--- config.mk ---
export PLATFORM = asap7
export DESIGN_NAME = soft_event_trig_multi_flat
export DESIGN_NICKNAME = d
export VERILOG_FILES = /design/src/rtl/soft_event_trig_multi_if.sv /design/src/rtl/soft_event_trig_multi.sv /design/src/flat_wrapper.sv
export SDC_FILE = /design/constraint.sdc
export NUM_CORES = 1
export LEC_CHECK = 0
export BUFFER_PORTS_ARGS = -buffer_cell BUFx2_ASAP7_75t_R
export CAP_MARGIN = 20
export CORE_ASPECT_RATIO = 0.75
export CORE_MARGIN = 0.5
export CORE_UTILIZATION = 50
export CORNER = WC
export CTS_BUF_LIST = BUFx4_ASAP7_75t_R BUFx8_ASAP7_75t_R BUFx16f_ASAP7_75t_R
export CTS_CLUSTER_DIAMETER = 8
export DETAILED_ROUTE_END_ITERATION = 8
export PLACE_DENSITY = 0.7
export SETUP_SLACK_MARGIN = 20.0
export SKIP_CTS_REPAIR_TIMING = 1
export SLEW_MARGIN = 20
export SYNTH_ARGS = -nofsm -noshare
export SYNTH_HDL_FRONTEND = slang
export SYNTH_SLANG_ARGS = --single-unit
--- constraint.sdc ---
# times in ps, capacitances in fF
create_clock -name clk -period 2190 [get_ports clk]
set_clock_uncertainty 15 [all_clocks]
set_input_delay 219 -clock clk [delete_from_list [all_inputs] [get_ports clk]]
set_output_delay 219 -clock clk [all_outputs]
set_load 3 [all_outputs]
--- src/rtl/soft_event_trig_multi_if.sv ---
// Soft-event trigger unit bus: event inputs, per-channel configuration and timing outputs.
// master drives events and configuration; slave is the trigger unit.
interface soft_event_trig_multi_if #(
    parameter int NCH     = 4,
    parameter int DLY_W   = 16,
    parameter int BURST_W = 8,
    parameter int TMO_W   = 24
);
    logic                   clk_enable;
    logic [NCH-1:0]         evg_soft_event;
    logic [NCH-1:0]         evg_trig;
    logic [NCH-1:0]         disarm;
    logic [NCH*DLY_W-1:0]   delay;
    logic [BURST_W-1:0]     burst_len;
    logic [TMO_W-1:0]       timeout;
    logic [NCH-1:0]         trig_out;
    logic [NCH-1:0]         armed;
    logic [NCH-1:0]         timeout_flag;

    modport master (
        output clk_enable, evg_soft_event, evg_trig, disarm, delay, burst_len, timeout,
        input  trig_out, armed, timeout_flag
    );

    modport slave (
        input  clk_enable, evg_soft_event, evg_trig, disarm, delay, burst_len, timeout,
        output trig_out, armed, timeout_flag
    );
endinterface

--- src/rtl/soft_event_trig_multi.sv ---
// Per-channel soft-event arming: arm on soft event, fire trig_out after a delay on the next trigger rise.
// Latency: trigger rise sampled at edge k -> trig_out high after edge k+delay; soft event arms ~4 edges after sampling.
// No backpressure: events are level inputs; events arriving in a state that cannot use them are dropped.
module soft_event_trig_multi #(
    parameter int NCH     = 4,
    parameter int DLY_W   = 16,
    parameter int BURST_W = 8,
    parameter int TMO_W   = 24
) (
    input  logic                   clk,
    input  logic                   reset,
    soft_event_trig_multi_if.slave bus
);
    localparam logic [1:0] ST_IDLE  = 2'd0;
    localparam logic [1:0] ST_ARMED = 2'd1;
    localparam logic [1:0] ST_DELAY = 2'd2;
    localparam logic [1:0] ST_FIRE  = 2'd3;

    logic [NCH-1:0] s1, s2, s3, sev_edge;
    logic [NCH-1:0] trig_q, trig_rise;

    // Synchroniser and trigger history run even while clk_enable is low so a held trigger never looks new.
    always_ff @(posedge clk or negedge reset) begin
        if (!reset) begin
            s1       <= '0;
            s2       <= '0;
            s3       <= '0;
            sev_edge <= '0;
            trig_q   <= '0;
        end else begin
            s1       <= bus.evg_soft_event;
            s2       <= s1;
            s3       <= s2;
            sev_edge <= s2 & ~s3;
            trig_q   <= bus.evg_trig;
        end
    end

    assign trig_rise = bus.evg_trig & ~trig_q;

    for (genvar c = 0; c < NCH; c++) begin : g_ch
        logic [1:0]         state;
        logic [DLY_W-1:0]   dcnt;
        logic [BURST_W-1:0] rem;
        logic [TMO_W-1:0]   tmo_cnt;
        logic [TMO_W:0]     tmo_inc;
        logic [DLY_W-1:0]   dly_c;
        logic               fire_q;
        logic               flag_q;

        assign dly_c   = bus.delay[c*DLY_W +: DLY_W];
        assign tmo_inc = {1'b0, tmo_cnt} + (TMO_W+1)'(1);

        always_ff @(posedge clk or negedge reset) begin
            if (!reset) begin
                state   <= ST_IDLE;
                dcnt    <= '0;
                rem     <= '0;
                tmo_cnt <= '0;
                fire_q  <= 1'b0;
                flag_q  <= 1'b0;
            end else begin
                fire_q <= 1'b0;
                if (bus.disarm[c]) begin
                    state <= ST_IDLE;
                end else if (bus.clk_enable) begin
                    case (state)
                        ST_IDLE: begin
                            if (sev_edge[c]) begin
                                state   <= ST_ARMED;
                                tmo_cnt <= '0;
                                rem     <= bus.burst_len;
                                flag_q  <= 1'b0;
                            end
                        end
                        ST_ARMED: begin
                            // A trigger on the expiry edge still counts, so it is checked first.
                            if (trig_rise[c]) begin
                                if (dly_c == '0) begin
                                    state  <= ST_FIRE;
                                    fire_q <= 1'b1;
                                end else begin
                                    state <= ST_DELAY;
                                    dcnt  <= dly_c;
                                end
                            end else begin
                                tmo_cnt <= tmo_inc[TMO_W-1:0];
                                if (bus.timeout != '0 && tmo_inc == {1'b0, bus.timeout}) begin
                                    state  <= ST_IDLE;
                                    flag_q <= 1'b1;
                                end
                            end
                        end
                        ST_DELAY: begin
                            dcnt <= dcnt - DLY_W'(1);
                            if (dcnt == DLY_W'(1)) begin
                                state  <= ST_FIRE;
                                fire_q <= 1'b1;
                            end
                        end
                        ST_FIRE: begin
                            tmo_cnt <= '0;
                            if (rem == '0) begin
                                state <= ST_ARMED;
                            end else if (rem == BURST_W'(1)) begin
                                state <= ST_IDLE;
                            end else begin
                                rem   <= rem - BURST_W'(1);
                                state <= ST_ARMED;
                            end
                        end
                        default: state <= ST_IDLE;
                    endcase
                end
            end
        end

        assign bus.trig_out[c]     = fire_q;
        assign bus.armed[c]        = (state != ST_IDLE);
        assign bus.timeout_flag[c] = flag_q;
    end
endmodule

--- src/flat_wrapper.sv ---
// flat-port wrapper written by rule: the top's interface ports become plain ports
module soft_event_trig_multi_flat 
#(
    parameter int NCH     = 4,
    parameter int DLY_W   = 16,
    parameter int BURST_W = 8,
    parameter int TMO_W   = 24
)
  (clk, reset, bus_clk_enable, bus_evg_soft_event, bus_evg_trig, bus_disarm, bus_delay, bus_burst_len, bus_timeout, bus_trig_out, bus_armed, bus_timeout_flag);
  soft_event_trig_multi_if #(.NCH(NCH), .DLY_W(DLY_W), .BURST_W(BURST_W), .TMO_W(TMO_W)) bus_i ();
  input  logic clk;
  input  logic reset;
  input wire logic [$bits(bus_i.clk_enable)-1:0] bus_clk_enable;
  input wire logic [$bits(bus_i.evg_soft_event)-1:0] bus_evg_soft_event;
  input wire logic [$bits(bus_i.evg_trig)-1:0] bus_evg_trig;
  input wire logic [$bits(bus_i.disarm)-1:0] bus_disarm;
  input wire logic [$bits(bus_i.delay)-1:0] bus_delay;
  input wire logic [$bits(bus_i.burst_len)-1:0] bus_burst_len;
  input wire logic [$bits(bus_i.timeout)-1:0] bus_timeout;
  output wire logic [$bits(bus_i.trig_out)-1:0] bus_trig_out;
  output wire logic [$bits(bus_i.armed)-1:0] bus_armed;
  output wire logic [$bits(bus_i.timeout_flag)-1:0] bus_timeout_flag;
  assign bus_i.clk_enable = bus_clk_enable;
  assign bus_i.evg_soft_event = bus_evg_soft_event;
  assign bus_i.evg_trig = bus_evg_trig;
  assign bus_i.disarm = bus_disarm;
  assign bus_i.delay = bus_delay;
  assign bus_i.burst_len = bus_burst_len;
  assign bus_i.timeout = bus_timeout;
  assign bus_trig_out = bus_i.trig_out;
  assign bus_armed = bus_i.armed;
  assign bus_timeout_flag = bus_i.timeout_flag;
  soft_event_trig_multi #(.NCH(NCH), .DLY_W(DLY_W), .BURST_W(BURST_W), .TMO_W(TMO_W)) u_core (.clk(clk), .reset(reset), .bus(bus_i));
endmodule
--- asap7_excerpts/config.mk ---
# Excerpt of asap7/config.mk
# The design's config.mk overrides what is set with ?=.
export DONT_USE_CELLS          = *x1p*_ASAP7* *xp*_ASAP7*
export DONT_USE_CELLS          += SDF* ICG*
export PLACE_DENSITY ?= 0.60
export MIN_ROUTING_LAYER       ?= M2
export MIN_CLK_ROUTING_LAYER   ?= M4
export MAX_ROUTING_LAYER       ?= M7
--- asap7_excerpts/tech.lef ---
# Excerpt of asap7/lef/asap7_tech_1x_201209.lef
LAYER M2
  TYPE ROUTING ;
  DIRECTION HORIZONTAL ;
  WIDTH 0.018 ;
  PITCH 0.045 0.036 ;
END M2
LAYER M3
  TYPE ROUTING ;
  DIRECTION VERTICAL ;
  PITCH 0.036 ;
  WIDTH 0.018 ;
END M3
LAYER M4
  TYPE ROUTING ;
  DIRECTION HORIZONTAL ;
  PITCH 0.048 ;
  WIDTH 0.024 ;
END M4
LAYER M5
  TYPE ROUTING ;
  DIRECTION VERTICAL ;
  PITCH 0.048 ;
  WIDTH 0.024 ;
END M5
LAYER M6
  TYPE ROUTING ;
  DIRECTION HORIZONTAL ;
  PITCH 0.064 ;
  WIDTH 0.032 ;
END M6
LAYER M7
  TYPE ROUTING ;
  DIRECTION VERTICAL ;
  PITCH 0.064 ;
  WIDTH 0.032 ;
  TYPE ROUTING ;
  DIRECTION VERTICAL ;
END M7
# Excerpt of asap7/lef/asap7sc7p5t_28_R_1x_220121a.lef
SITE asap7sc7p5t
  CLASS CORE ;
  SIZE 0.054 BY 0.270 ;
END asap7sc7p5t
--- asap7_excerpts/setRC.tcl ---
# Excerpt of asap7/setRC.tcl
# Resistance in kohm and capacitance in fF, per um of wire. Final timing uses extracted values instead.
set_layer_rc -layer M2 -resistance 4.62311E-02 -capacitance 1.84542E-01
set_layer_rc -layer M3 -resistance 3.63251E-02 -capacitance 1.53955E-01
set_layer_rc -layer M4 -resistance 2.03083E-02 -capacitance 1.89434E-01
set_layer_rc -layer M5 -resistance 1.93005E-02 -capacitance 1.71593E-01
set_layer_rc -layer M6 -resistance 1.18619E-02 -capacitance 1.76146E-01
set_layer_rc -layer M7 -resistance 1.25311E-02 -capacitance 1.47030E-01
set_wire_rc -signal -resistance 3.23151E-02 -capacitance 1.73323E-01
set_wire_rc -clock -resistance 5.13971E-02 -capacitance 1.44549E-01
--- asap7_excerpts/cells.lib ---
/* Excerpt of the cell library that the flow read, with its values unchanged. Cells: for some kinds
   of gate, the type with the most total area after synthesis of the first run. Some cells of the
   worst setup path after synthesis of the first run are included. Some of that path's arcs have
   their delay table, in full. Of an arc's conditions, only those that set its delay on the path are
   kept. Units and nominal conditions, the same in each file, are given once. Other cells,
   attributes and tables are omitted. */
/* asap7/lib/NLDM/asap7sc7p5t_AO_RVT_SS_nldm_211120.lib.gz */
library (asap7sc7p5t_AO_RVT_SS_nldm_211120) {
  delay_model : table_lookup;
  capacitive_load_unit (1,ff);
  leakage_power_unit : "1pW";
  time_unit : "1ps";
  voltage_unit : "1V";
  nom_temperature : 100;
  nom_voltage : 0.63;
  operating_conditions (PVT_0P63V_100C) {
    process : 1;
    temperature : 100;
    voltage : 0.63;
  }
  lu_table_template (delay_template_7x7_x1) {
    variable_1 : input_net_transition;
    variable_2 : total_output_net_capacitance;
  }
  cell (AO21x1_ASAP7_75t_R) {
    area : 0.08748;
    leakage_power () {
      value : 1595.57;
    }
    pin (Y) {
      direction : output;
      function : "(A1 * A2) + (B)";
    }
    pin (A1) {
      direction : input;
      capacitance : 0.514506;
    }
    pin (A2) {
      direction : input;
      capacitance : 0.528252;
    }
    pin (B) {
      direction : input;
      capacitance : 0.529141;
    }
  }
  cell (AOI22x1_ASAP7_75t_R) {
    area : 0.1458;
    pin (Y) {
      direction : output;
      function : "(!A1 * !B1) + (!A1 * !B2) + (!A2 * !B1) + (!A2 * !B2)";
      timing () {
        related_pin : "B1";
        timing_sense : negative_unate;
        timing_type : combinational;
        when : "(!A1 * A2 * B2)";
        cell_rise (delay_template_7x7_x1) {
          index_1 ("5, 10, 20, 40, 80, 160, 320");
          index_2 ("0.72, 1.44, 2.88, 5.76, 11.52, 23.04, 46.08");
          values ( \
            "18.035, 22.641, 31.8014, 50.047, 86.5025, 159.339, 304.922", \
            "19.529, 24.1511, 33.3162, 51.5716, 88.0051, 160.867, 306.453", \
            "22.141, 26.7896, 35.9567, 54.2671, 90.6963, 163.615, 309.208", \
            "26.8379, 31.8662, 41.0859, 59.3682, 95.9309, 168.751, 314.319", \
            "33.1966, 39.2999, 50.3458, 69.6549, 106.224, 179.032, 324.694", \
            "41.3811, 49.3934, 62.8459, 86.4371, 126.414, 198.965, 344.865", \
            "52.4308, 62.7285, 80.1178, 109.982, 157.926, 239.971, 387.057" \
          );
        }
      }
    }
    pin (A1) {
      direction : input;
      capacitance : 0.987656;
    }
    pin (A2) {
      direction : input;
      capacitance : 1.12209;
    }
    pin (B1) {
      direction : input;
      capacitance : 0.901128;
    }
    pin (B2) {
      direction : input;
      capacitance : 1.03835;
    }
  }
}
/* asap7/lib/NLDM/asap7sc7p5t_INVBUF_RVT_SS_nldm_220122.lib.gz */
library (asap7sc7p5t_INVBUF_RVT_SS_nldm_211120) {
  cell (BUFx2_ASAP7_75t_R) {
    area : 0.0729;
    leakage_power () {
      value : 1885.9;
    }
    pin (Y) {
      direction : output;
      function : "A";
    }
    pin (A) {
      direction : input;
      capacitance : 0.5065;
    }
  }
}
/* asap7/lib/NLDM/asap7sc7p5t_OA_RVT_SS_nldm_211120.lib.gz */
library (asap7sc7p5t_OA_RVT_SS_nldm_211120) {
  cell (OA21x2_ASAP7_75t_R) {
    area : 0.10206;
    leakage_power () {
      value : 2495.68;
    }
    pin (Y) {
      direction : output;
      function : "(A1 * B) + (A2 * B)";
    }
    pin (A1) {
      direction : input;
      capacitance : 0.513005;
    }
    pin (A2) {
      direction : input;
      capacitance : 0.542924;
    }
    pin (B) {
      direction : input;
      capacitance : 0.531608;
    }
  }
}
/* asap7/lib/NLDM/asap7sc7p5t_SEQ_RVT_SS_nldm_220123.lib */
library (asap7sc7p5t_SEQ_RVT_SS_nldm_220123) {
  lu_table_template (delay_template_7x7) {
    variable_1 : input_net_transition;
    variable_2 : total_output_net_capacitance;
  }
  cell (DFFASRHQNx1_ASAP7_75t_R) {
    area : 0.37908;
    leakage_power () {
      value : 4004.39;
    }
    pin (QN) {
      direction : output;
      function : "IQN";
      timing () {
        related_pin : "CLK";
        timing_sense : non_unate;
        timing_type : rising_edge;
        cell_fall (delay_template_7x7) {
          index_1 ("5, 10, 20, 40, 80, 160, 320");
          index_2 ("0.72, 1.44, 2.88, 5.76, 11.52, 23.04, 46.08");
          values ( \
            "80.3453, 89.6984, 103.894, 124.444, 157.11, 215.258, 327.35", \
            "82.1774, 91.5516, 105.75, 126.286, 158.988, 217.08, 329.112", \
            "85.879, 95.2297, 109.433, 129.978, 162.66, 220.817, 332.963", \
            "92.7843, 102.134, 116.347, 136.878, 169.595, 227.733, 339.94", \
            "103.8, 113.186, 127.4, 147.952, 180.674, 238.76, 350.848", \
            "119.48, 128.851, 143.06, 163.615, 196.357, 254.443, 366.515", \
            "141.763, 151.05, 165.217, 185.76, 218.484, 276.574, 388.898" \
          );
        }
      }
    }
    pin (CLK) {
      direction : input;
      capacitance : 0.433982;
    }
    pin (D) {
      direction : input;
      capacitance : 0.527811;
    }
    pin (RESETN) {
      direction : input;
      capacitance : 0.704025;
    }
    pin (SETN) {
      direction : input;
      capacitance : 1.02641;
    }
    ff (IQN,IQNN) {
      clear : "!SETN";
      clocked_on : "CLK";
      next_state : "!D";
      preset : "!RESETN";
    }
  }
}
/* asap7/lib/NLDM/asap7sc7p5t_SIMPLE_RVT_SS_nldm_211120.lib.gz */
library (asap7sc7p5t_SIMPLE_RVT_SS_nldm_211120) {
  lu_table_template (delay_template_7x7_x1) {
    variable_1 : input_net_transition;
    variable_2 : total_output_net_capacitance;
  }
  cell (XNOR2x1_ASAP7_75t_R) {
    area : 0.17496;
    pin (Y) {
      direction : output;
      function : "(A * B) + (!A * !B)";
      timing () {
        related_pin : "A";
        timing_sense : positive_unate;
        timing_type : combinational;
        when : "B";
        cell_fall (delay_template_7x7_x1) {
          index_1 ("5, 10, 20, 40, 80, 160, 320");
          index_2 ("0.72, 1.44, 2.88, 5.76, 11.52, 23.04, 46.08");
          values ( \
            "26, 29.4266, 35.7147, 48.0795, 72.9211, 122.848, 222.957", \
            "27.7588, 31.1282, 37.442, 49.8942, 74.6614, 124.635, 224.76", \
            "31.0447, 34.4764, 41.0047, 53.4126, 78.3556, 128.244, 228.326", \
            "37.152, 40.7134, 47.2658, 59.8573, 84.7824, 134.795, 234.855", \
            "46.0979, 49.8891, 56.6189, 69.3081, 94.1649, 144.077, 244.118", \
            "57.8169, 61.8262, 68.9201, 81.8572, 106.785, 156.703, 256.669", \
            "72.2468, 76.6468, 84.2757, 97.5407, 122.495, 172.234, 272.153" \
          );
        }
      }
    }
    pin (A) {
      direction : input;
      capacitance : 1.3931;
    }
    pin (B) {
      direction : input;
      capacitance : 1.40192;
    }
  }
  cell (XNOR2x2_ASAP7_75t_R) {
    area : 0.16038;
    leakage_power () {
      value : 3279.96;
    }
    pin (Y) {
      direction : output;
      function : "(A * B) + (!A * !B)";
    }
    pin (A) {
      direction : input;
      capacitance : 0.902191;
    }
    pin (B) {
      direction : input;
      capacitance : 0.858791;
    }
  }
}
Cells and area after synthesis of the first run, for the excerpt's cell types
- cells by type (cell type ; count ; area of all instances (µm²)):
    DFFASRHQNx1 ; 228 ; 86.430
    AO21x1 ; 207 ; 18.108
    BUFx2 ; 154 ; 11.227
    XNOR2x2 ; 69 ; 11.066
    OA21x2 ; 103 ; 10.512
    AOI22x1 ; 15 ; 2.187
    XNOR2x1 ; 2 ; 0.350
    types not in the excerpt (34) ; 1061 ; 104.830
    all cells ; 1839 ; 244.711

Slew, load and delay along the worst setup path after synthesis of the first run
OpenSTA, ideal clock, no wires.
- path type: register -> register
- launch clock arrival: 0.0 ps
- arcs (cell type ; pins ; transitions ; input transition (ps) ; output load (fF) ; arc delay (ps)):
    DFFASRHQNx1 ; CLK->QN ; rise->fall ; 0.0 ; 1.12 ; 83.7
    BUFx6f ; A->Y ; fall->fall ; 40.5 ; 5.35 ; 38.7
    OR4x2 ; D->Y ; fall->fall ; 17.0 ; 1.99 ; 75.7
    OR4x2 ; D->Y ; fall->fall ; 31.4 ; 2.06 ; 78.4
    BUFx6f ; A->Y ; fall->fall ; 31.7 ; 5.94 ; 36.4
    OR4x1 ; C->Y ; fall->fall ; 17.7 ; 2.32 ; 70.7
    XNOR2x1 ; A->Y ; fall->fall ; 39.6 ; 0.47 ; 35.8
    OR5x1 ; E->Y ; fall->fall ; 16.3 ; 0.47 ; 70.6
    OR5x1 ; E->Y ; fall->fall ; 23.4 ; 0.95 ; 76.5
    OR5x1 ; E->Y ; fall->fall ; 28.8 ; 0.90 ; 76.8
    AOI22x1 ; B1->Y ; fall->rise ; 28.6 ; 0.53 ; 22.9
- data arrival time: 666.2 ps
- required time: 2136.8 ps
- path slack: 1470.6 ps

==> reports/metrics.yaml, run 1 <==
pwr:
  seqPwrFrac_pct: 44.3
  pwr-share-comb_pct: 30.3
  ir_drop_mv: 0.7321
  p_int_uw: 217.6
  clockPowerShare_pct: 25.4
  switching_share_pct: 36.03
  p_per_area_nw_per_um2: 1291
  power.switching_uw: 124.0
  power.leakage_uw: 2.620
clock_tree:
  cts_buffers: 19
  root_buffer: "BUFx8"
  cts_tree: "done"
  clock_path_buffers: 3
  path_clk_slew_ps: 20
  clk_latency_ps: 126
  cts.sinks: 228
  h-tree-depth: 1
global_routing:
  grt_max_degree: 83
  gr-total-overflow: 0
  track_usage_pct: 12.09
  grt_pass1_vias: 16560
  grt_pass1_wl_um: 8574
hold_path:
  hold_depth: 1
  hp-class: "reg2reg"
yosys:
  yosysWarnings: 1
  synth_cell_type_count: 41
  synth_top_area_share_pct: 35.32
  syn_area_per_cell_um2: 0.1331
  ys_ff_latch: 228
  synth_area_leaders: "DFFASRHQNx1, AO21x1, BUFx2, XNOR2x2, OA21x2"
  netlist_area_um2: 244.7
  ys_seq_area_share_pct: 35.32
  syn_inst: 1839
  synth_top_cell_by_area: "DFFASRHQNx1"
route:
  antenna_left: 0
  num_vias: 19080
  drt-wirelength-per-cell_um: 2.430
  drt-m2-wl_um: 2184
  wl_m3_um: 2558
  first_pass_iters: 4
  vias_per_cell: 8.460
  dr_wl_m4_um: 617
  drc: 0
  wl_um: 5480
  drt_iter0_drc: 478
sta:
  final.setup.tns_ps: 0
  min_period_ps: 809.1
  finalSetupViolations: 0
  max_freq_mhz: 1236
  tightest_slew_ps: 239.2
  rsz0062_at_grt: "false"
  finalCritPeriodShare_pct: 36.94
  hold_viol: 0
  relSlewSlack_pct: 25.26
  slew_viol_final: 0
  fin_ws_ps: 1381
placement:
  place_hpwl_um: 3965
  place_ws_ps: 1394
  io_buffers: 122
  gp_congestion: 0.5890
floorplanning:
  core_area_um2: 481.7
  placementRows: 70
  design.die.area_um2: 535.1
  fp.dieH_um: 20.16
  start_util_pct: 50.80
  die_x_um: 26.55
  pin_count: 123
final_layout:
  drive_above_1_share_pct: 25.69
  layout_common_cells: "DFFASRHQNx1, TIEHIx1, AO21x1, INVx1, BUFx2"
  area_growth_pct: 8.937
  antenna_cells: 0
  nNetsFinal: 2180
setup_path:
  slowest_delay_ps: 123
  reg2reg_depth: 8
  crit_top_cell: "OR5x1"
  crit_chain: "OR4x1, OR4x2, OR4x2, XNOR2x2, OR5x1, OR5x1, OR5x1, AOI22x1"
  worstPathRequired_ps: 2261
  crit_slowest_cell: "DFFASRHQNx1"
  cp_max_fo: 12
  crit_type: "reg2reg"
  crit_path_end_kind: "flip-flop"
  worstSetupStartpointType: "flip-flop"
  crit_arrival_ps: 880
run:
  maxCapViolations: 0
run_status:
  status: "complete, no violations"
path summary, 6_finish.rpt:
check	slack (ps)	endpoint	from
setup / recovery	1381	u_core.g_ch[2].flag_q	u_core.g_ch[2].tmo_cnt[1]
hold / removal	47	u_core.s2[0]	u_core.s1[0]
setup reg to reg	1381	u_core.g_ch[2].flag_q	u_core.g_ch[2].tmo_cnt[1]
hold reg to reg	47	u_core.s2[0]	u_core.s1[0]
max in group asynchronous	1692	u_core.g_ch[3].dcnt[0]	reset
min in group asynchronous	100	u_core.g_ch[2].tmo_cnt[7]	reset
final cells by class:
cell class	count	area (um^2)
fillers	2523	215.1
multi-input cells	1319	140.6
flip-flops and latches	228	86.43
repair buffers	140	10.88
tie cells	228	9.973
clock buffers	21	5.861
inverters	133	5.817
well taps	176	5.132
clock inverters	10	1.852
registers in the layout, indices dropped and copies added, names as in the netlist:
register / cells
u_core.g_ch.tmo_cnt: 96
u_core.g_ch.dcnt: 64
u_core.g_ch.rem: 32
u_core.g_ch.state: 8
u_core.g_ch.fire_q: 4
u_core.g_ch.flag_q: 4
u_core.s1: 4
u_core.s2: 4
u_core.s3: 4
u_core.sev_edge: 4
u_core.trig_q: 4
per-layer routing:
| metal | share of wire, % | up-vias | GRT usage [%] |
|---|---|---|---|
| M7 | 0 | - | 0 |
| M3 | 47 | 1408 | 23.04 |
| M4 | 11 | 153 | 1.990 |
| M2 | 40 | 10670 | 32.82 |
| M5 | 2.2 | 0 | 1.534 |
| M6 | 0 | 0 | 0 |
| M1 | - | 6849 | - |
through the flow:
stage / total power (uW) / instances / cell area (um^2) / util (%) / hold slack (ps)
4_1_cts: 344.2 / 2251 / 266.0 / 55.21 / 48.88
3_3_place_gp: 254.1 / 2217 / 257.9 / 53.53 / 54.21
3_5_place_dp: 256.7 / 2220 / 258.3 / 53.61 / 54.66
6_report: 344.2 / 2255 / 266.6 / 55.34 / 47.12
2_1_floorplan: 242.0 / 2066 / 254.6 / - / 52.23
5_1_grt: 356.1 / 2255 / 266.6 / 55.34 / 49.04
cell families after synthesis:
family / after synthesis / synth area share [%]
xor+xnor: 103 / 6.762
other cells: 1 / 0.01787
compound gates: 615 / 27.62
flops: 228 / 35.32
buf+inv: 291 / 7.191
simple gates: 601 / 23.09
worst max-delay path: cells and delay by family (launching register included):
| kind | cells | cell delay, ps |
|---|---|---|
| AND/OR/NAND/NOR | 6 | 556 |
| flip-flops | 1 | 123 |
| XOR/XNOR | 1 | 48 |
| AO/OA/AOI/OAI | 1 | 24 |
power groups by stage:
stage          sequential [uW]  combinational (uW)  clock [uW]
3_5_place_dp               153                 103           0
4_1_cts                    152                 104        88.5
3_3_place_gp               153                 101           0
5_1_grt                    155                 109        91.8
6_report                   153                 104        87.5
2_1_floorplan              143                99.4           0
synthesized netlist by cell type:
master,instances
DFFASRHQNx1,228
AO21x1,207
BUFx2,154
INVx1,133
AND3x1,108
OA21x2,103
OR3x1,90
AND2x2,81
OAI21x1,74
AOI21x1,69
XNOR2x2,69
NAND2x1,63
NOR2x1,62
OR4x1,62
AO32x1,44
OAI22x1,44
OR2x2,40
OR5x1,36
XOR2x2,32
AND4x1,23
OA211x2,22
AND5x1,17
AO22x1,16
AOI22x1,15
NAND3x1,8
AO221x1,6
NOR3x1,5
OR4x2,5
AOI221x1,4
AO211x2,3
BUFx6f,3
OA31x2,3
XNOR2x1,2
AO31x2,1
AO33x2,1
AOI211x1,1
BUFx4f,1
OA22x2,1
OA33x2,1
OR5x2,1
TIEHIx1,1
(Power assumes the default switching activity.)
==> inputs of run 2 (changes only) <==
- PLACE_DENSITY: 0.7 -> 0.72
- clock period: 2190 -> 650 ps (I/O delays scaled with it)
==> reports/metrics.yaml, run 2 (synthesis gave the netlist of run 1 again) <==
pwr:
  power.switching_uw: 455.2  # was 124.0 uW
  p_int_uw: 773.5  # was 217.6 uW
  pwr-share-comb_pct: 33.5  # was 30.3%
  clockPowerShare_pct: 27.3  # was 25.4%
  power.leakage_uw: 3.025  # was 2.620 uW
  ir_drop_mv: 2.167  # was 0.7321 mV
  p_per_area_nw_per_um2: 4233  # was 1291 nW/um^2
  power.total_uw: 1232  # was 344.2 uW
  seqPwrFrac_pct: 39.3  # was 44.3%
  switching_share_pct: 36.95  # was 36.03%
placement:
  place_ws_ps: -29.81  # was 1394 ps
  dpl_cell_area_um2: 268.0  # was 258.3 um^2
  dp_cells: 2353  # was 2,220
  gp_congestion: 0.5891  # was 0.5890
  place_hpwl_um: 4142  # was 3965 um
  io_buffers: 122  # unchanged
sta:
  hold_viol: 0  # unchanged
  fin_ws_ps: -35.21  # was 1381 ps
  relSlewSlack_pct: 30.64  # was 25.26%
  finalSetupViolations: 3  # was 0
  finalCritPeriodShare_pct: 105.4  # was 36.94%
  min_period_ps: 685.2  # was 809.1 ps
  tightest_slew_ps: 222.0  # was 239.2 ps
  max_freq_mhz: 1459  # was 1236 MHz
  rsz0062_at_grt: "true"  # was false
  slew_viol_final: 0  # unchanged
route:
  num_vias: 20380  # was 19.08k
  drc: 0  # unchanged
  wl_um: 5822  # was 5480 um
  drt-wirelength-per-cell_um: 2.270  # was 2.430 um
  drt_iter0_drc: 656  # was 478
  antenna_left: 0  # unchanged
  vias_per_cell: 7.946  # was 8.460
  first_pass_iters: 4  # unchanged
clock_tree:
  clock_path_buffers: 3  # unchanged
  cts.sinks: 228  # unchanged
  h-tree-depth: 1  # unchanged
  path_clk_slew_ps: 24  # was 20 ps
  cts_tree: "done"  # unchanged
  cts_buffers: 20  # was 19
  clk_latency_ps: 134  # was 126 ps
  root_buffer: "BUFx8"  # unchanged
floorplanning:
  pin_count: 123  # unchanged
  placementRows: 70  # unchanged
  start_util_pct: 50.80  # unchanged
  core_area_um2: 481.7  # unchanged
  design.die.area_um2: 535.1  # unchanged
  die_x_um: 26.55  # unchanged
  fp.dieH_um: 20.16  # unchanged
final_layout:
  fin_area_um2: 291.0  # was 266.6 um^2
  antenna_cells: 0  # unchanged
  nNetsFinal: 2486  # was 2,180
  top_register: "u_core.g_ch.tmo_cnt"  # unchanged
  drive_above_1_share_pct: 35.45  # was 25.69%
  layout_common_cells: "BUFx2, DFFASRHQNx1, TIEHIx1, AO21x1, INVx1"  # was DFFASRHQNx1, TIEHIx1, AO21x1, INVx1, BUFx2
  num-fill-cells: 2508  # was 2,523
  largest_reg_flops: 96  # unchanged
  multi_input_area_um2: 140.7  # was 140.6 um^2
  area_growth_pct: 18.92  # was 8.937%
  largest_registers: "u_core.g_ch.tmo_cnt x96, u_core.g_ch.dcnt x64, u_core.g_ch.rem x32"  # unchanged
  final_common_cell: "BUFx2"
  ff_latch_area_um2: 86.43  # unchanged
  fin_util_pct: 60.41  # was 55.34%
  fin_cells: 2565  # was 2,255
global_routing:
  grt_pass1_vias: 17390  # was 16.56k
  grt_pass1_wl_um: 8834  # was 8574 um
  grt_max_degree: 70  # was 83
  track_usage_pct: 12.50  # was 12.09%
  use_m2_pct: 33.30  # was 32.82%
  gr-total-overflow: 0  # unchanged
  grt_most_used_layer: "M2"  # unchanged
  m4_usage_pct: 1.831  # was 1.990%
  grt_use_m3_pct: 24.36  # was 23.04%
hold_path:
  hp-class: "in2reg"  # was reg2reg
run:
  maxCapViolations: 0  # unchanged
run_status:
  status: "finished with violations"  # was complete, no violations
  violations: "negative setup slack"
setup_path:
  worstSetupStartpointType: "flip-flop"  # unchanged
  cp_max_fo: 5  # was 12
  crit_type: "reg2reg"  # unchanged
  worstPathRequired_ps: 728  # was 2261 ps
  crit_arrival_ps: 763  # was 880 ps
  crit_path_end_kind: "flip-flop"  # unchanged
-- run 2: power by group through the flow --
stage	logic, uW	clock network (uW)	registers (uW)
6_report	412	336	484
5_1_grt	432	351	490
4_1_cts	396	339	482
3_5_place_dp	394	0	486
3_3_place_gp	388	0	484
2_1_floorplan	331	0	479
-- run 2: metal layers --
layer  vias to the layer above  wire length [um]
M7                           -                 0
M6                           0                 0
M5                           0               128
M4                         148               693
M3                        1526              2811
M2                       11240              2189
M1                        7465                 -
-- run 2: worst max-delay path: stages (launching register included) --
cell         delay (ps)
DFFASRHQNx1          94
OR4x2                77
OR4x2                86
BUFx6f               37
OR4x1                69
XNOR2x1              39
OR5x1                62
OR5x1                71
OR5x1                73
AOI22x1              23
-- run 2: worst paths after layout --
| path | startpoint | to | slack (ps) | cells past startpoint |
|---|---|---|---|---|
| worst max-delay path | u_core.g_ch[2].tmo_cnt[6] | u_core.g_ch[2].flag_q | -35 | 9 |
| min in group asynchronous | reset | u_core.g_ch[2].tmo_cnt[8] | 13 | 4 |
| worst min register to register | u_core.s1[0] | u_core.s2[0] | 54 | 1 |
| worst max register to register | u_core.g_ch[2].tmo_cnt[6] | u_core.g_ch[2].flag_q | -35 | 9 |
| max in group asynchronous | reset | u_core.g_ch[3].dcnt[6] | 520 | 4 |
| worst min-delay path | bus_delay[41] | u_core.g_ch[2].dcnt[9] | 4 | 5 |
-- run 2: area by class of cell --
type / count / area share (%)
Clock buffer: 20 / 2.054
Clock inverter: 16 / 1.308
Inverter: 133 / 1.999
Multi-Input combinational cell: 1319 / 48.34
Sequential cell: 228 / 29.70
Tap cell: 176 / 1.764
Tie cell: 228 / 3.427
Timing Repair Buffer: 445 / 11.41
-- run 2: metrics by stage --
stage	TNS, ps	hold WS, ps
after detailed placement	-46.32	54.92
after global routing	-81.88	-1.176
final	-45.13	3.867
after floorplan	-68.59	21.75
after global placement	-22.43	54.61
after CTS	-80.47	-88.04
==> inputs of run 3 (changes only) <==
- PLACE_DENSITY: 0.72 -> 0.7
- clock period: 650 -> 700 ps (I/O delays scaled with it)
==> reports/metrics.yaml, run 3 (synthesis gave the netlist of run 1 again) <==
route:
  vias_per_cell: 8.168  # was 7.946
  first_pass_iters: 4  # unchanged
  drt-wirelength-per-cell_um: 2.320  # was 2.270 um
  antenna_left: 0  # unchanged
  drc: 0  # unchanged
  drt_iter0_drc: 653  # was 656
  num_vias: 20160  # was 20.38k
  wl_um: 5725  # was 5822 um
setup_path:
  critPathCapture: "u_core.g_ch[2].flag_q"  # unchanged
  crit_type: "reg2reg"  # unchanged
  worstSetupStartpointType: "flip-flop"  # unchanged
  crit_top_cell: "OR5x1"  # unchanged
  worstPathRequired_ps: 775  # was 728 ps
  cp_max_fo: 5  # unchanged
  crit_arrival_ps: 751  # was 763 ps
  critPathTopFamily: "simple AND/OR/NAND/NOR gates"  # unchanged
  crit_slowest_cell: "DFFASRHQNx1"  # unchanged
  slowest_delay_ps: 93  # was 94 ps
  ff2ff_setup_slack_ps: 24  # was -35 ps
  crit_buf_inv: 0  # was 1
  reg2reg_from: "u_core.g_ch[2].tmo_cnt[2]"  # was u_core.g_ch[2].tmo_cnt[6]
  reg2reg_to: "u_core.g_ch[2].flag_q"  # unchanged
  cp.depth: 8  # was 9
  reg2reg_depth: 8  # was 9
  crit_path_end_kind: "flip-flop"  # unchanged
  crit_chain: "OR4x1, OR4x2, OR5x2, XNOR2x1, OR5x1, OR5x1, OR5x1, AOI22x1"  # was OR4x2, OR4x2, BUFx6f, OR4x1, XNOR2x1, OR5x1, OR5x1, OR5x1, AOI22x1
  crit_start: "u_core.g_ch[2].tmo_cnt[2]"  # was u_core.g_ch[2].tmo_cnt[6]
clock_tree:
  cts_tree: "done"  # unchanged
  clk_latency_ps: 127  # was 134 ps
  cts.sinks: 228  # unchanged
  cts_buffers: 18  # was 20
  root_buffer: "BUFx8"  # unchanged
  clock_path_buffers: 3  # unchanged
  h-tree-depth: 1  # unchanged
  path_clk_slew_ps: 25  # was 24 ps
floorplanning:
  placementRows: 70  # unchanged
  pin_count: 123  # unchanged
  start_util_pct: 50.80  # unchanged
  fp.dieH_um: 20.16  # unchanged
  core_area_um2: 481.7  # unchanged
  die_x_um: 26.55  # unchanged
  design.die.area_um2: 535.1  # unchanged
global_routing:
  grt_pass1_vias: 16890  # was 17.39k
  grt_max_degree: 83  # was 70
  gr-total-overflow: 0  # unchanged
  grt_pass1_wl_um: 8663  # was 8834 um
  track_usage_pct: 12.29  # was 12.50%
sta:
  final.setup.tns_ps: 0  # was -45.13 ps
  finalCritPeriodShare_pct: 96.51  # was 105.4%
  relSlewSlack_pct: 21.74  # was 30.64%
  finalSetupViolations: 0  # was 3
  rsz0062_at_grt: "true"  # unchanged
  max_freq_mhz: 1480  # was 1459 MHz
  hold_viol: 0  # unchanged
  slew_viol_final: 0  # unchanged
  tightest_slew_ps: 250.4  # was 222.0 ps
  min_period_ps: 675.6  # was 685.2 ps
hold_path:
  min_from: "bus_disarm[1]"  # was bus_delay[41]
  hp-class: "in2reg"  # unchanged
pwr:
  power.leakage_uw: 2.873  # was 3.025 uW
  p_per_area_nw_per_um2: 3894  # was 4233 nW/um^2
  ir_drop_mv: 2.142  # was 2.167 mV
final_layout:
  nNetsFinal: 2391  # was 2,486
  area_growth_pct: 15.48  # was 18.92%
  drive_above_1_share_pct: 32.59  # was 35.45%
  final_common_cell: "BUFx2"  # unchanged
  num-fill-cells: 2562  # was 2,508
  top_register: "u_core.g_ch.tmo_cnt"  # unchanged
  layout_common_cells: "BUFx2, DFFASRHQNx1, TIEHIx1, AO21x1, INVx1"  # unchanged
  antenna_cells: 0  # unchanged
  largest_registers: "u_core.g_ch.tmo_cnt x96, u_core.g_ch.dcnt x64, u_core.g_ch.rem x32"  # unchanged
  largest_reg_flops: 96  # unchanged
  fin_area_um2: 282.6  # was 291.0 um^2
placement:
  gp_congestion: 0.5760  # was 0.5891
  dpl_cell_area_um2: 264.3  # was 268.0 um^2
  place_hpwl_um: 4105  # was 4142 um
  io_buffers: 122  # unchanged
run:
  maxCapViolations: 0  # unchanged
run_status:
  status: "complete, no violations"  # was finished with violations
run 3: layer usage:
metal  vias up  global-route usage, %  wire length, um
M7           -                      0                0
M6           0                      0                0
M5           0                  1.646              128
M4         136                  2.163              712
M3        1470                  23.21             2682
M2       11270                  33.47             2201
M1        7280                      -                -
run 3: per-stage QoR:
step / instances / setup WS, ps / utilization (%) / hold WS, ps / total power [uW]
final: 2468 / 24.43 / 58.67 / 2.874 / 1100
after global routing: 2468 / 14.24 / 58.67 / 0.5530 / 1136
after CTS: 2334 / 1.323 / 56.56 / -74.22 / 1088
after detailed placement: 2302 / 4.900 / 54.87 / 53.21 / 812.6
after global placement: 2300 / 14.58 / 54.82 / 53.54 / 805.9
after floorplan: 2066 / 7.756 / - / 26.75 / 751.6
run 3: cell type report:
class | count | area (um^2) | share of cell area, %
Multi-Input combinational cell | 1321 | 140.9 | 49.85
Sequential cell | 228 | 86.43 | 30.58
Timing Repair Buffer | 350 | 26.20 | 9.271
Tie cell | 228 | 9.973 | 3.529
Clock buffer | 23 | 6.211 | 2.198
Inverter | 133 | 5.817 | 2.059
Tap cell | 176 | 5.132 | 1.816
Clock inverter | 9 | 1.954 | 0.6913
run 3: worst min-delay path: stages:
cell and delay, ps:
BUFx2 19, BUFx2 24, INVx1 23, OA21x2 32
run 3: worst min path at each step:
stage | to | slack (ps) | cells after the start
5_1_grt | u_core.g_ch[1].rem[2] | 0.6 | 3
6_report | u_core.g_ch[1].state[1] | 3 | 4
2_1_floorplan | u_core.g_ch[0].dcnt[0] | 27 | 0
3_5_place_dp | u_core.s2[0] | 53 | 1
4_1_cts | u_core.s1[3] | -74 | 1
3_3_place_gp | u_core.s2[0] | 54 | 1
run 3: power breakdown:
| group | leakage [uW] | internal, uW | switching, uW |
|---|---|---|---|
| clock | 0.150 | 152 | 125 |
| combinational | 2.22 | 192 | 175 |
| sequential | 0.502 | 359 | 94.1 |
